<file path="src/rtl/sprite_joueur.sv">
// Player sprite compositor: a 2*HALF square centred on a per-frame latched
// position is drawn over the incoming background with a 2-cycle pipeline.
module sprite_joueur #(
    parameter int HALF      = 16,
    parameter int BLINK_BIT = 4
) (
    input  logic               clk,
    input  logic               reset_n,
    input  logic               SOF,
    input  logic [10:0]        x,
    input  logic [10:0]        y,
    input  logic               pix_valid,
    input  logic [23:0]        bg_rgb,
    input  logic signed [10:0] centerX,
    input  logic signed [10:0] centerY,
    output logic [23:0]        rgb,
    output logic               rgb_valid
);

    localparam logic signed [11:0] D_MIN = 12'(-HALF);
    localparam logic signed [11:0] D_MAX = 12'(HALF - 1);

    localparam logic [23:0] COL_BORDER = 24'h000000;
    localparam logic [23:0] COL_BODY_A = 24'hFFFF00;
    localparam logic [23:0] COL_BODY_B = 24'hFF8000;

    // Shadow centre and frame counter
    logic signed [10:0] cx_q, cx_d;
    logic signed [10:0] cy_q, cy_d;
    logic [7:0]         frame_cnt_q, frame_cnt_d;

    // Stage 1 registers
    logic               s1_hit_q, s1_hit_d;
    logic               s1_border_q, s1_border_d;
    logic [23:0]        s1_bg_q;
    logic               s1_valid_q;

    // Stage 2 registers
    logic [23:0]        rgb_q, rgb_d;
    logic               rgb_valid_q;

    logic signed [11:0] dx, dy;
    logic               in_x, in_y;

    // The centre only moves at frame boundaries so one frame never mixes two positions.
    always_comb begin
        cx_d        = cx_q;
        cy_d        = cy_q;
        frame_cnt_d = frame_cnt_q;
        if (SOF) begin
            cx_d        = centerX;
            cy_d        = centerY;
            frame_cnt_d = frame_cnt_q + 8'd1;
        end
    end

    // 12-bit signed offsets: the unsigned pixel gets a zero MSB, the signed centre is sign-extended.
    always_comb begin
        dx          = $signed({1'b0, x}) - $signed({cx_q[10], cx_q});
        dy          = $signed({1'b0, y}) - $signed({cy_q[10], cy_q});
        in_x        = (dx >= D_MIN) && (dx <= D_MAX);
        in_y        = (dy >= D_MIN) && (dy <= D_MAX);
        s1_hit_d    = in_x && in_y && pix_valid;
        s1_border_d = s1_hit_d &&
                      ((dx == D_MIN) || (dx == D_MAX) || (dy == D_MIN) || (dy == D_MAX));
    end

    always_comb begin
        rgb_d = 24'h000000;
        if (s1_valid_q) begin
            if (s1_border_q)
                rgb_d = COL_BORDER;
            else if (s1_hit_q)
                rgb_d = frame_cnt_q[BLINK_BIT] ? COL_BODY_B : COL_BODY_A;
            else
                rgb_d = s1_bg_q;
        end
    end

    // NOTE: every register, including the bg colour pipeline, is reset so the
    // outputs drop to black/invalid the instant reset_n falls.
    always_ff @(posedge clk or negedge reset_n) begin
        if (!reset_n) begin
            cx_q        <= 11'sd400;
            cy_q        <= 11'sd300;
            frame_cnt_q <= 8'd0;
            s1_hit_q    <= 1'b0;
            s1_border_q <= 1'b0;
            s1_bg_q     <= 24'h000000;
            s1_valid_q  <= 1'b0;
            rgb_q       <= 24'h000000;
            rgb_valid_q <= 1'b0;
        end else begin
            cx_q        <= cx_d;
            cy_q        <= cy_d;
            frame_cnt_q <= frame_cnt_d;
            s1_hit_q    <= s1_hit_d;
            s1_border_q <= s1_border_d;
            s1_bg_q     <= bg_rgb;
            s1_valid_q  <= pix_valid;
            rgb_q       <= rgb_d;
            rgb_valid_q <= s1_valid_q;
        end
    end

    assign rgb       = rgb_q;
    assign rgb_valid = rgb_valid_q;

endmodule

</file>
<file path="config.mk">
export PLATFORM = ihp-sg13g2
export DESIGN_NAME = sprite_joueur
export DESIGN_NICKNAME = d
export VERILOG_FILES = /design/src/rtl/sprite_joueur.sv
export SDC_FILE = /design/constraint.sdc
export NUM_CORES = 1
export LEC_CHECK = 0
export ABC_CLOCK_PERIOD_IN_PS = 2700
export BUFFER_PORTS_ARGS = -buffer_cell sg13g2_buf_2
export CAP_MARGIN = 20
export CORE_MARGIN = 25
export CORE_UTILIZATION = 28
export CTS_BUF_LIST = sg13g2_buf_4
export CTS_CLUSTER_DIAMETER = 120
export DETAILED_ROUTE_END_ITERATION = 10
export GPL_ROUTABILITY_DRIVEN = 0
export PLACE_DENSITY = 0.45
export REMOVE_ABC_BUFFERS = 1
export SLEW_MARGIN = 20
export SYNTH_ARGS = -nofsm -noshare
export SYNTH_HDL_FRONTEND = slang
export SYNTH_SLANG_ARGS = --single-unit
</file>
<file path="constraint.sdc">
create_clock -name clk -period 2.7 [get_ports clk]
set_input_delay 0.54 -clock clk [delete_from_list [all_inputs] [get_ports clk]]
set_output_delay 0.54 -clock clk [all_outputs]
set_load 0.01 [all_outputs]
</file>
<file path="ihp-sg13g2_excerpts/config.mk">
# Some lines of ihp-sg13g2/config.mk
# The design's config.mk overrides what is set with ?=.
export DONT_USE_CELLS += \
sg13g2_lgcp_1 \
sg13g2_sighold \
sg13g2_slgcp_1 \
sg13g2_dfrbp_2
export CORE_MARGIN ?= 17.5
export PLACE_DENSITY ?= 0.65
export MIN_ROUTING_LAYER    ?= Metal2
export MAX_ROUTING_LAYER    ?= Metal5
</file>
<file path="ihp-sg13g2_excerpts/tech.lef">
# Some lines of ihp-sg13g2/lef/sg13g2_tech.lef
LAYER Metal2
  TYPE ROUTING ;
  DIRECTION VERTICAL ;
  PITCH 0.48 ;
  WIDTH 0.20 ;
END Metal2
LAYER Metal3
  TYPE ROUTING ;
  DIRECTION HORIZONTAL ;
  PITCH 0.42 ;
  WIDTH 0.20 ;
END Metal3
LAYER Metal4
  TYPE ROUTING ;
  DIRECTION VERTICAL ;
  PITCH 0.48 ;
  WIDTH 0.20 ;
END Metal4
LAYER Metal5
  TYPE ROUTING ;
  DIRECTION HORIZONTAL ;
  PITCH 0.42 ;
  WIDTH 0.20 ;
END Metal5
# Some lines of ihp-sg13g2/lef/sg13g2_stdcell.lef
SITE CoreSite
  CLASS CORE ;
  SIZE 0.48 BY 3.78 ;
END CoreSite
</file>
<file path="ihp-sg13g2_excerpts/setRC.tcl">
# Some lines of ihp-sg13g2/setRC.tcl
# Resistance in kohm and capacitance in pF, per um of wire. Final timing uses extracted values instead.
set_layer_rc -layer Metal2 -resistance 2.53519E-03 -capacitance 1.69121E-04
set_layer_rc -layer Metal3 -resistance 1.54329E-03 -capacitance 1.82832E-04
set_layer_rc -layer Metal4 -resistance 6.31424E-04 -capacitance 1.66454E-04
set_layer_rc -layer Metal5 -resistance 6.84051E-04 -capacitance 8.57431E-05
set_wire_rc -signal -resistance 2.07259E-03 -capacitance 1.73072E-04
set_wire_rc -clock -resistance 2.48603E-03 -capacitance 1.44812E-04
</file>
<file path="ihp-sg13g2_excerpts/cells.lib">
/* Excerpt of the cell library that the flow read, with its values unchanged. Cells: for some kinds
   of gate, the type with the most total area after synthesis (run 1). It also covers part of the
   worst setup path after synthesis (run 1). Some of that path's arcs have their delay table, with
   only the index points near the path's slews and loads. Where several tables fit an arc's edges,
   the slowest sets its delay; tables that set no delay on this path are left out. The other tables
   are samples, cut to their first index points. Everything else is left out. */
/* ihp-sg13g2/lib/sg13g2_stdcell_typ_1p20V_25C.lib */
library (sg13g2_stdcell_typ_1p20V_25C) {
  delay_model : table_lookup;
  capacitive_load_unit (1,pf);
  leakage_power_unit : "1pW";
  time_unit : "1ns";
  voltage_unit : "1V";
  nom_temperature : 25;
  nom_voltage : 1.2;
  operating_conditions (sg13g2_stdcell_typ_1p20V_25C) {
    process : 1;
    temperature : 25;
    voltage : 1.2;
  }
  lu_table_template (TIMING_DELAY_7x7ds1) {
    variable_1 : input_net_transition;
    variable_2 : total_output_net_capacitance;
  }
  power_lut_template (passive_POWER_7x1ds1) {
    variable_1 : input_transition_time;
  }
  cell (sg13g2_dfrbpq_1) {
    area : 48.9888;
    cell_leakage_power : 510.516;
    pin (Q) {
      direction : "output";
      function : "IQ";
      max_capacitance : 0.3;
    }
    pin (CLK) {
      direction : "input";
      capacitance : 0.00276968;
      internal_power () {
        rise_power (passive_POWER_7x1ds1) {
          index_1 ("0.0186, 0.0966");
          values ( \
            "0.0110468, 0.0106605" \
          );
        }
      }
    }
    pin (D) {
      direction : "input";
      capacitance : 0.00141962;
    }
    pin (RESET_B) {
      direction : "input";
      capacitance : 0.00508666;
    }
    ff (IQ,IQN) {
      clear : "RESET_B'";
      clocked_on : "CLK";
      next_state : "D";
    }
  }
  cell (sg13g2_mux2_1) {
    area : 18.144;
    cell_leakage_power : 246.339;
    pin (X) {
      direction : "output";
      function : "(!S*A0)+(S*A1)";
      max_capacitance : 0.3;
    }
    pin (A0) {
      direction : "input";
      capacitance : 0.00278055;
    }
    pin (A1) {
      direction : "input";
      capacitance : 0.00288461;
    }
    pin (S) {
      direction : "input";
      capacitance : 0.00505031;
    }
  }
  cell (sg13g2_nand2b_2) {
    area : 14.5152;
    pin (Y) {
      direction : "output";
      function : "!(!A_N*B)";
      max_capacitance : 0.6;
      timing () {
        related_pin : "A_N";
        timing_sense : positive_unate;
        timing_type : combinational;
        cell_fall (TIMING_DELAY_7x7ds1) {
          index_1 ("0.0186, 0.0966, 0.174");
          index_2 ("0.001, 0.0468, 0.078");
          values ( \
            "0.0842136, 0.188233, 0.254974", \
            "0.122387, 0.226631, 0.293458", \
            "0.148539, 0.254066, 0.320917" \
          );
        }
      }
    }
    pin (A_N) {
      direction : "input";
      capacitance : 0.00219968;
    }
    pin (B) {
      direction : "input";
      capacitance : 0.00561566;
    }
  }
  cell (sg13g2_nor2_1) {
    area : 7.2576;
    cell_leakage_power : 82.9235;
    pin (Y) {
      direction : "output";
      function : "!(A+B)";
      max_capacitance : 0.3;
    }
    pin (A) {
      direction : "input";
      capacitance : 0.00304068;
    }
    pin (B) {
      direction : "input";
      capacitance : 0.00291906;
    }
  }
  cell (sg13g2_nor4_1) {
    area : 10.8864;
    pin (Y) {
      direction : "output";
      function : "!(A+B+C+D)";
      max_capacitance : 0.3;
      timing () {
        related_pin : "A";
        timing_sense : negative_unate;
        timing_type : combinational;
        cell_fall (TIMING_DELAY_7x7ds1) {
          index_1 ("0.0186, 0.0966");
          index_2 ("0.001, 0.0234");
          values ( \
            "0.0294734, 0.0841917", \
            "0.0639679, 0.132061" \
          );
        }
      }
    }
    pin (A) {
      direction : "input";
      capacitance : 0.00298675;
    }
    pin (B) {
      direction : "input";
      capacitance : 0.003003;
    }
    pin (C) {
      direction : "input";
      capacitance : 0.00297233;
    }
    pin (D) {
      direction : "input";
      capacitance : 0.00283259;
    }
  }
  cell (sg13g2_o21ai_1) {
    area : 9.072;
    pin (Y) {
      direction : "output";
      function : "!((A1+A2)*B1)";
      max_capacitance : 0.3;
      timing () {
        related_pin : "B1";
        timing_sense : negative_unate;
        timing_type : combinational;
        when : "(!A1 * A2)";
        cell_rise (TIMING_DELAY_7x7ds1) {
          index_1 ("0.0186, 0.0966");
          index_2 ("0.001, 0.0234");
          values ( \
            "0.0262113, 0.103863", \
            "0.049992, 0.147256" \
          );
        }
      }
    }
    pin (A1) {
      direction : "input";
      capacitance : 0.00337155;
    }
    pin (A2) {
      direction : "input";
      capacitance : 0.0033406;
    }
    pin (B1) {
      direction : "input";
      capacitance : 0.00320963;
    }
  }
  cell (sg13g2_xnor2_1) {
    area : 14.5152;
    pin (Y) {
      direction : "output";
      function : "!(A^B)";
      max_capacitance : 0.3;
      timing () {
        related_pin : "A";
        timing_sense : non_unate;
        timing_type : combinational;
        cell_fall (TIMING_DELAY_7x7ds1) {
          index_1 ("0.0966, 0.174, 0.3294");
          index_2 ("0.001, 0.0234");
          values ( \
            "0.0771565, 0.180533", \
            "0.0959418, 0.212407", \
            "0.121883, 0.265173" \
          );
        }
      }
    }
    pin (A) {
      direction : "input";
      capacitance : 0.00562179;
    }
    pin (B) {
      direction : "input";
      capacitance : 0.00508831;
    }
  }
}
</file>
# == Use of the excerpt's cells after synthesis (run 1) ==
# synth_cell_usage
cell,n,total_area_um2
dfrbpq_1,79,3870.1
mux2_1,19,344.7
nor2_1,45,326.6
o21ai_1,20,181.4
xnor2_1,11,159.7
nor4_1,8,87.1
nand2b_2,2,29.0
other types (27),243,2429.2
total,427,7427.9

# == Slew, load and delay along the worst setup path after synthesis (run 1) ==
# OpenSTA, ideal clock, no wires.
# synth_path_start
kind,input -> register
input_arrival_ns,0.5400
# synth_path_arcs
cell,arc,edges,input_transition_ns,fanout,load_cap_pF,cell_delay_ns,t_out_ns
nand2b_2,A_N to Y,fall to fall,0.0000,3,0.0090,0.0933,0.6333
a221oi_1,B2 to Y,fall to rise,0.0478,3,0.0088,0.1876,0.8210
and4_1,D to X,rise to rise,0.1785,3,0.0099,0.2225,1.0435
nor4_1,A to Y,rise to fall,0.0662,2,0.0057,0.0636,1.1071
nor3_1,C to Y,fall to rise,0.0510,3,0.0143,0.1856,1.2927
xnor2_1,A to Y,rise to fall,0.2157,1,0.0056,0.1285,1.4212
nor4_2,C to Y,fall to rise,0.0730,3,0.0098,0.1610,1.5822
a221oi_1,A1 to Y,rise to fall,0.1480,1,0.0031,0.1145,1.6967
o21ai_1,B1 to Y,fall to rise,0.0886,1,0.0026,0.0543,1.7509
and3_1,C to X,rise to rise,0.0687,1,0.0014,0.1230,1.8740
# synth_path_end
arrival_ns,1.8740
t_required_ns,2.5820
path_slack_ns,0.7081

==> results.txt, run 1 <==
Inserted Clock Buffers -> 17
dpl hpwl -> 12.1 mm
first-pass GRT wire length -> 22.9 mm
Reg2Reg Depth -> 10
share of layout cells above drive strength 1 -> 23.8%
Max VDD drop -> 2.14 mV
sink of the worst hold path -> rgb_valid$_DFF_PN0_
Final TNS setup -> 0 ns
Seq cells post-synth -> 79
die width -> 213 µm
Gate Count Post-Synth -> 427
Clock Sink Count -> 79
Period minus WS final -> 2.09 ns
CP Launch Type -> primary input
Starting Density -> 28.8%
Fill cells -> 1729
router iterations before antenna repair -> 4
min-delay src -> s1_valid_q$_DFF_PN0_
Routed Antenna Nets -> 0
kind of critical path -> in -> reg
Clock Latency Late Sink -> 0.29 ns
fin crit share -> 77.4%
Post-CTS Hold Fix Bufs -> 0
critical path endpoint category -> register
FMAX -> 479 MHz
Unique masters post-synth -> 34
PortBufs -> 96
Worst Tran Pin Value -> 0.320 ns
Slew Limit Fails -> 0
Diodes inserted -> 0
CP peak stage delay -> 0.30 ns
RSZ-0062 raised after global routing -> false
GRT Util Overall -> 4.55%
die height -> 213 µm
Pwr Density -> 305 nW/µm²
r2r startpoint -> cx_q[2]$_DFFE_PN0P_
drt initial violations -> 126
# H-tree levels -> 4
most used cell, CP -> a22oi_1
Pleak -> 1110 nW
Hold WS -> 0.220 ns
Worst-path clk slew -> 0.05 ns
slowest cell on the critical path -> nand3_1
post-CTS repair timing setup buffer count -> 0
largest net degree at the start of global routing -> 17
vias in the first global route -> 3483
crit path DAT -> 2.27 ns
# rows -> 42
Final Hold Fails -> 0
worst hold path type -> reg -> reg
Critical Path RT -> 2.88 ns
skew final -> 0.0104 ns
Slew headroom -> 87.2%
max-fanout violation count -> 1
placed cells -> 523
root buffer cell -> buf_4
Post-route DRC -> 0
# Taps -> 0
drt via density -> 6.00
vias post-DR -> 3245
io pins -> 97
Worst Hold Depth -> 0
Nets -> 614
syn_area_per_cell -> 17.4 µm²
Synth Cell Area -> 7430 µm²
yosys warns -> 1
non-filler cells, final -> 541
post-layout util -> 33.1%
Crit Path Max Fanout -> 7
max-cap violation count -> 0
Layout area overhead -> 14.8%
Setup-failing EPs final -> 0
wire per inst -> 27.9 µm
initial antenna violation count -> 0
Routed WL -> 15.1 mm
r2r endpoint -> s1_hit_q$_DFF_PN0_
run status -> finished, violations left
sequential cell area fraction in the yosys report -> 52.1%
core region area -> 25800 µm²
DIE AREA -> 45300 µm²
FF-to-FF setup slack -> 0.66 ns
post-CTS sizing -> 0
CTS tree -> built
total gr overflow -> 0
Max clock buf depth -> 2
failing checks -> max-fanout violations
CP Cell Sequence -> buf_2 -> nor2b_1 -> nor3_1 -> a22oi_1 -> a221oi_1 -> nand3_1 -> a21o_1 -> a22oi_1 -> and4_1 -> o21ai_1 -> and2_1
[logic make-up after synthesis]
logic type,Yosys count,synth area share (%)
simple gates,209,26.6
mux,19,4.64
compound gates,64,8.79
flops,79,52.1
buf+inv,33,3.35
xor+xnor,23,4.49
[cell usage in the layout (no fill, tap or decap), types with 6 or more instances in the layout]
| master | Yosys | layout |
|---|---|---|
| and2_1 | 17 | 17 |
| o21ai_1 | 20 | 20 |
| xor2_1 | 12 | 12 |
| mux2_1 | 19 | 19 |
| a22oi_1 | 8 | 8 |
| nor2_1 | 45 | 45 |
| nand3_1 | 18 | 18 |
| inv_1 | 11 | 12 |
| nor2b_1 | 20 | 20 |
| buf_2 | 4 | 98 |
| a21oi_1 | 24 | 24 |
| a221oi_1 | 7 | 7 |
| nor3_1 | 19 | 19 |
| nand4_1 | 7 | 7 |
| xnor2_1 | 11 | 11 |
| dfrbpq_1 | 79 | 79 |
| and4_1 | 6 | 6 |
| buf_4 | 3 | 17 |
| nand2b_1 | 19 | 19 |
| nor4_1 | 8 | 8 |
| buf_1 | 15 | 20 |
| nand2_1 | 19 | 19 |
[critical path: cells and delay by family]
| family | cells | cell delay [ns] |
|---|---|---|
| buffers and inverters | 1 | 0.07 |
| AND/OR/NAND/NOR | 5 | 0.80 |
| AO/OA/AOI/OAI | 5 | 0.83 |
[power breakdown]
group / internal, W / total (W) / switching, W
registers: 0.00168 / 0.00173 / 0.0000473
logic: 0.000181 / 0.000370 / 0.000189
clock network: 0.000230 / 0.000502 / 0.000270
total: 0.00209 / 0.00260 / 0.000507
[metal layers]
layer	wire length, µm	global-route usage [%]
Metal5	0	0
Metal4	85	0
Metal3	7690	8.44
Metal2	7330	9.87
[stage by stage]
stage / setup slack (ns) / area (µm²) / total power (W)
final: 0.611 / 8530 / 0.00260
after global routing: 0.473 / 8530 / 0.00273
after CTS: 0.634 / 8530 / 0.00263
after detailed placement: 0.311 / 8270 / 0.00212
after global placement: 0.382 / 8270 / 0.00211
after floorplan: 0.657 / 7240 / 0.00198
[state kept, by name (all words and copies together) (netlist names)]
| name | cells |
|---|---|
| cy_q | 11 |
| s1_hit_q | 1 |
| cx_q | 11 |
| frame_cnt_q | 5 |
| s1_valid_q | 1 |
| rgb | 24 |
| rgb_valid | 1 |
| s1_border_q | 1 |
| s1_bg_q | 24 |
[Yosys cell counts]
library cell   n  area share [%]
a21o_1         4            0.68
a21oi_1       24             2.9
a21oi_2        1            0.20
a221oi_1       7             1.4
a22oi_1        8             1.2
and2_1        17             2.1
and3_1         2            0.34
and4_1         6             1.2
buf_1         15             1.5
buf_2          4            0.49
buf_4          3            0.59
dfrbpq_1      79              52
inv_1         11            0.81
mux2_1        19             4.6
nand2_1       19             1.9
nand2_2        2            0.29
nand2b_1      19             2.3
nand2b_2       2            0.39
nand3_1       18             2.2
nand3b_1       5            0.85
nand4_1        7             1.0
nor2_1        45             4.4
nor2b_1       20             2.4
nor2b_2        3            0.51
nor3_1        19             2.3
nor3_2         3            0.66
nor4_1         8             1.2
nor4_2         3            0.88
o21ai_1       20             2.4
or2_1          5            0.61
or3_1          3            0.51
or4_1          3            0.59
xnor2_1       11             2.1
xor2_1        12             2.3
[final cells by class]
type | instances | area [µm²] | share of cell area, %
flip-flops and latches | 79 | 3870 | 45.4
clock inverters | 1 | 5.44 | 0.0638
clock buffers | 17 | 247 | 2.89
repair buffers | 118 | 1030 | 12.1
inverters | 11 | 59.9 | 0.702
multi-input cells | 315 | 3310 | 38.8
[worst max-delay path by stage]
stage                         from                    end  slack [ns]  cells after the start
5_1_grt        cx_q[2]$_DFFE_PN0P_     s1_hit_q$_DFF_PN0_        0.47                     10
3_5_place_dp                  x[2]     s1_hit_q$_DFF_PN0_        0.31                     11
3_3_place_gp                  x[2]  s1_border_q$_DFF_PN0_        0.38                     11
4_1_cts                       x[2]     s1_hit_q$_DFF_PN0_        0.63                     11
2_1_floorplan                 x[2]  s1_border_q$_DFF_PN0_        0.66                     10
6_report                      x[2]     s1_hit_q$_DFF_PN0_        0.61                     11
Note: power is estimated with default switching activity, not from simulation.
==> run 2, diff against run 1 <==
ABC_CLOCK_PERIOD_IN_PS = 2120   (was 2700)
clock period = 2.12 ns   (was 2.7 ns; I/O delays follow)
==> run 2 against run 1 <==
  * The run still ends with max-fanout violations unresolved
  * Cell area increased by 1.2%
  * Clock power increased by 25%
  * First-iteration DRC count increased by 35%
  * Sequential power increased by 27%
  * Final cell count increased by 2.4%
  * Sequential share of layout area decreased by 0.53 points
  * Critical path type unchanged
  * Critical endpoint is now s1_border_q$_DFF_PN0_
==> results.txt, run 2 (same netlist as run 1, synthesis figures left out) <==
Worst Tran Pin Value -> 0.280 ns
Critical Path RT -> 2.30 ns
Slew Limit Fails -> 0
Post-CTS Hold Fix Bufs -> 0
most used cell, CP -> a221oi_1
io pins -> 97
wire per inst -> 27.2 µm
kind of critical path -> in -> reg
max-fanout violation count -> 1
WL Metal4 -> 193 µm
Crit Path Max Fanout -> 3
Worst-path clk slew -> 0.05 ns
Clock Latency Late Sink -> 0.29 ns
core region area -> 25800 µm²
vias post-DR -> 3300
crit path DAT -> 1.98 ns
slowest cell on the critical path -> a221oi_1
drt initial violations -> 170
critical path endpoint category -> register
Starting Density -> 28.8%
FF-to-FF setup slack -> 0.32 ns
router iterations before antenna repair -> 4
delay-heaviest family, CP -> simple AND/OR/NAND/NOR gates
DIE AREA -> 45300 µm²
total gr overflow -> 0
Reg area -> 3870 µm²
fin crit share -> 85.0%
CP Buf/Inv Count -> 1
multi-input logic area -> 3310 µm²
initial antenna violation count -> 0
skew final -> 0.00682 ns
DRT Metal2 WL -> 7.11 mm
PortBufs -> 96
share of layout cells above drive strength 1 -> 23.3%
post-CTS repair timing setup buffer count -> 0
failing checks -> max-fanout violations
RSZ-0062 raised after global routing -> false
Routed WL -> 15.1 mm
largest net degree at the start of global routing -> 17
Pleak -> 1110 nW
Pwr Density -> 385 nW/µm²
Slew headroom -> 88.8%
Routed Antenna Nets -> 0
GRT Util Overall -> 4.56%
Setup-failing EPs final -> 0
FMAX -> 555 MHz
CP Cell Sequence -> buf_2 -> nand2b_2 -> a221oi_1 -> and4_1 -> nor4_1 -> nor3_1 -> xnor2_1 -> nor4_2 -> a221oi_1 -> o21ai_1 -> and3_1
post-CTS sizing -> 0
max-cap violation count -> 0
Max VDD drop -> 2.54 mV
worst hold path type -> reg -> reg
die width -> 213 µm
Fill cells -> 1707
Layout area overhead -> 16.1%
most frequent cells in the layout -> buf_2, dfrbpq_1, nor2_1
dpl hpwl -> 12.3 mm
# rows -> 42
Final TNS setup -> 0 ns
Clock Sink Count -> 79
# H-tree levels -> 4
Nets -> 627
CP peak stage delay -> 0.22 ns
run status -> finished, violations left
post-layout util -> 33.5%
first-pass GRT wire length -> 23.0 mm
die height -> 213 µm
Final Hold Fails -> 0
Max clock buf depth -> 2
CP Launch Type -> primary input
commonest non-fill, non-tap cell in the layout -> buf_2
Diodes inserted -> 0
CTS tree -> built
Period minus WS final -> 1.80 ns
drt via density -> 5.96
Inserted Clock Buffers -> 17
root buffer cell -> buf_4
total power -> 0.00332 W
Post-route DRC -> 0
# Taps -> 0
vias in the first global route -> 3530
Metal3 routed WL -> 7.79 mm
run 2: cell types whose count changed in the layout (fill, tap and decap cells not counted):
cell	change
buf_1	+13
buf_4	+1
buf_2	-1
run 2: report_power, final:
group	total [W]	switching (W)	internal, W
logic	0.000491	0.000250	0.000240
registers	0.00220	0.0000583	0.00214
clock network	0.000629	0.000335	0.000293
run 2: layout make-up:
cell class,count,share of cell area (%)
clock buffers,17,2.86
clock inverters,1,0.0631
inverters,11,0.694
multi-input cells,315,38.4
flip-flops and latches,79,44.9
repair buffers,131,13.1
run 2: path summary, 6_finish.rpt:
path,startpoint,to,cells past startpoint
min reg2reg,s1_valid_q$_DFF_PN0_,rgb_valid$_DFF_PN0_,0
min in group asynchronous,reset_n,s1_bg_q[16]$_DFF_PN0_,1
min,s1_valid_q$_DFF_PN0_,rgb_valid$_DFF_PN0_,0
max reg2reg,cy_q[5]$_DFFE_PN1P_,s1_border_q$_DFF_PN0_,9
max,y[0],s1_border_q$_DFF_PN0_,11
max in group asynchronous,reset_n,rgb[12]$_DFF_PN0_,4
run 2: layer usage:
layer	global-route usage, %	part of all wire (%)	vias up
Metal5	0	0	-
Metal4	0	1.3	0
Metal3	8.53	52	40
Metal2	9.79	47	1466
Metal1	-	-	1794
run 2: per-stage QoR:
step	instance area [µm²]	worst slack, ns	hold slack (ns)	cells
6_report	8630	0.318	0.213	554
5_1_grt	8630	0.0556	0.163	554
4_1_cts	8630	0.319	0.192	554
3_5_place_dp	8370	0.0265	0.197	536
3_3_place_gp	8370	0.0718	0.197	536
2_1_floorplan	7240	0.193	0.193	405
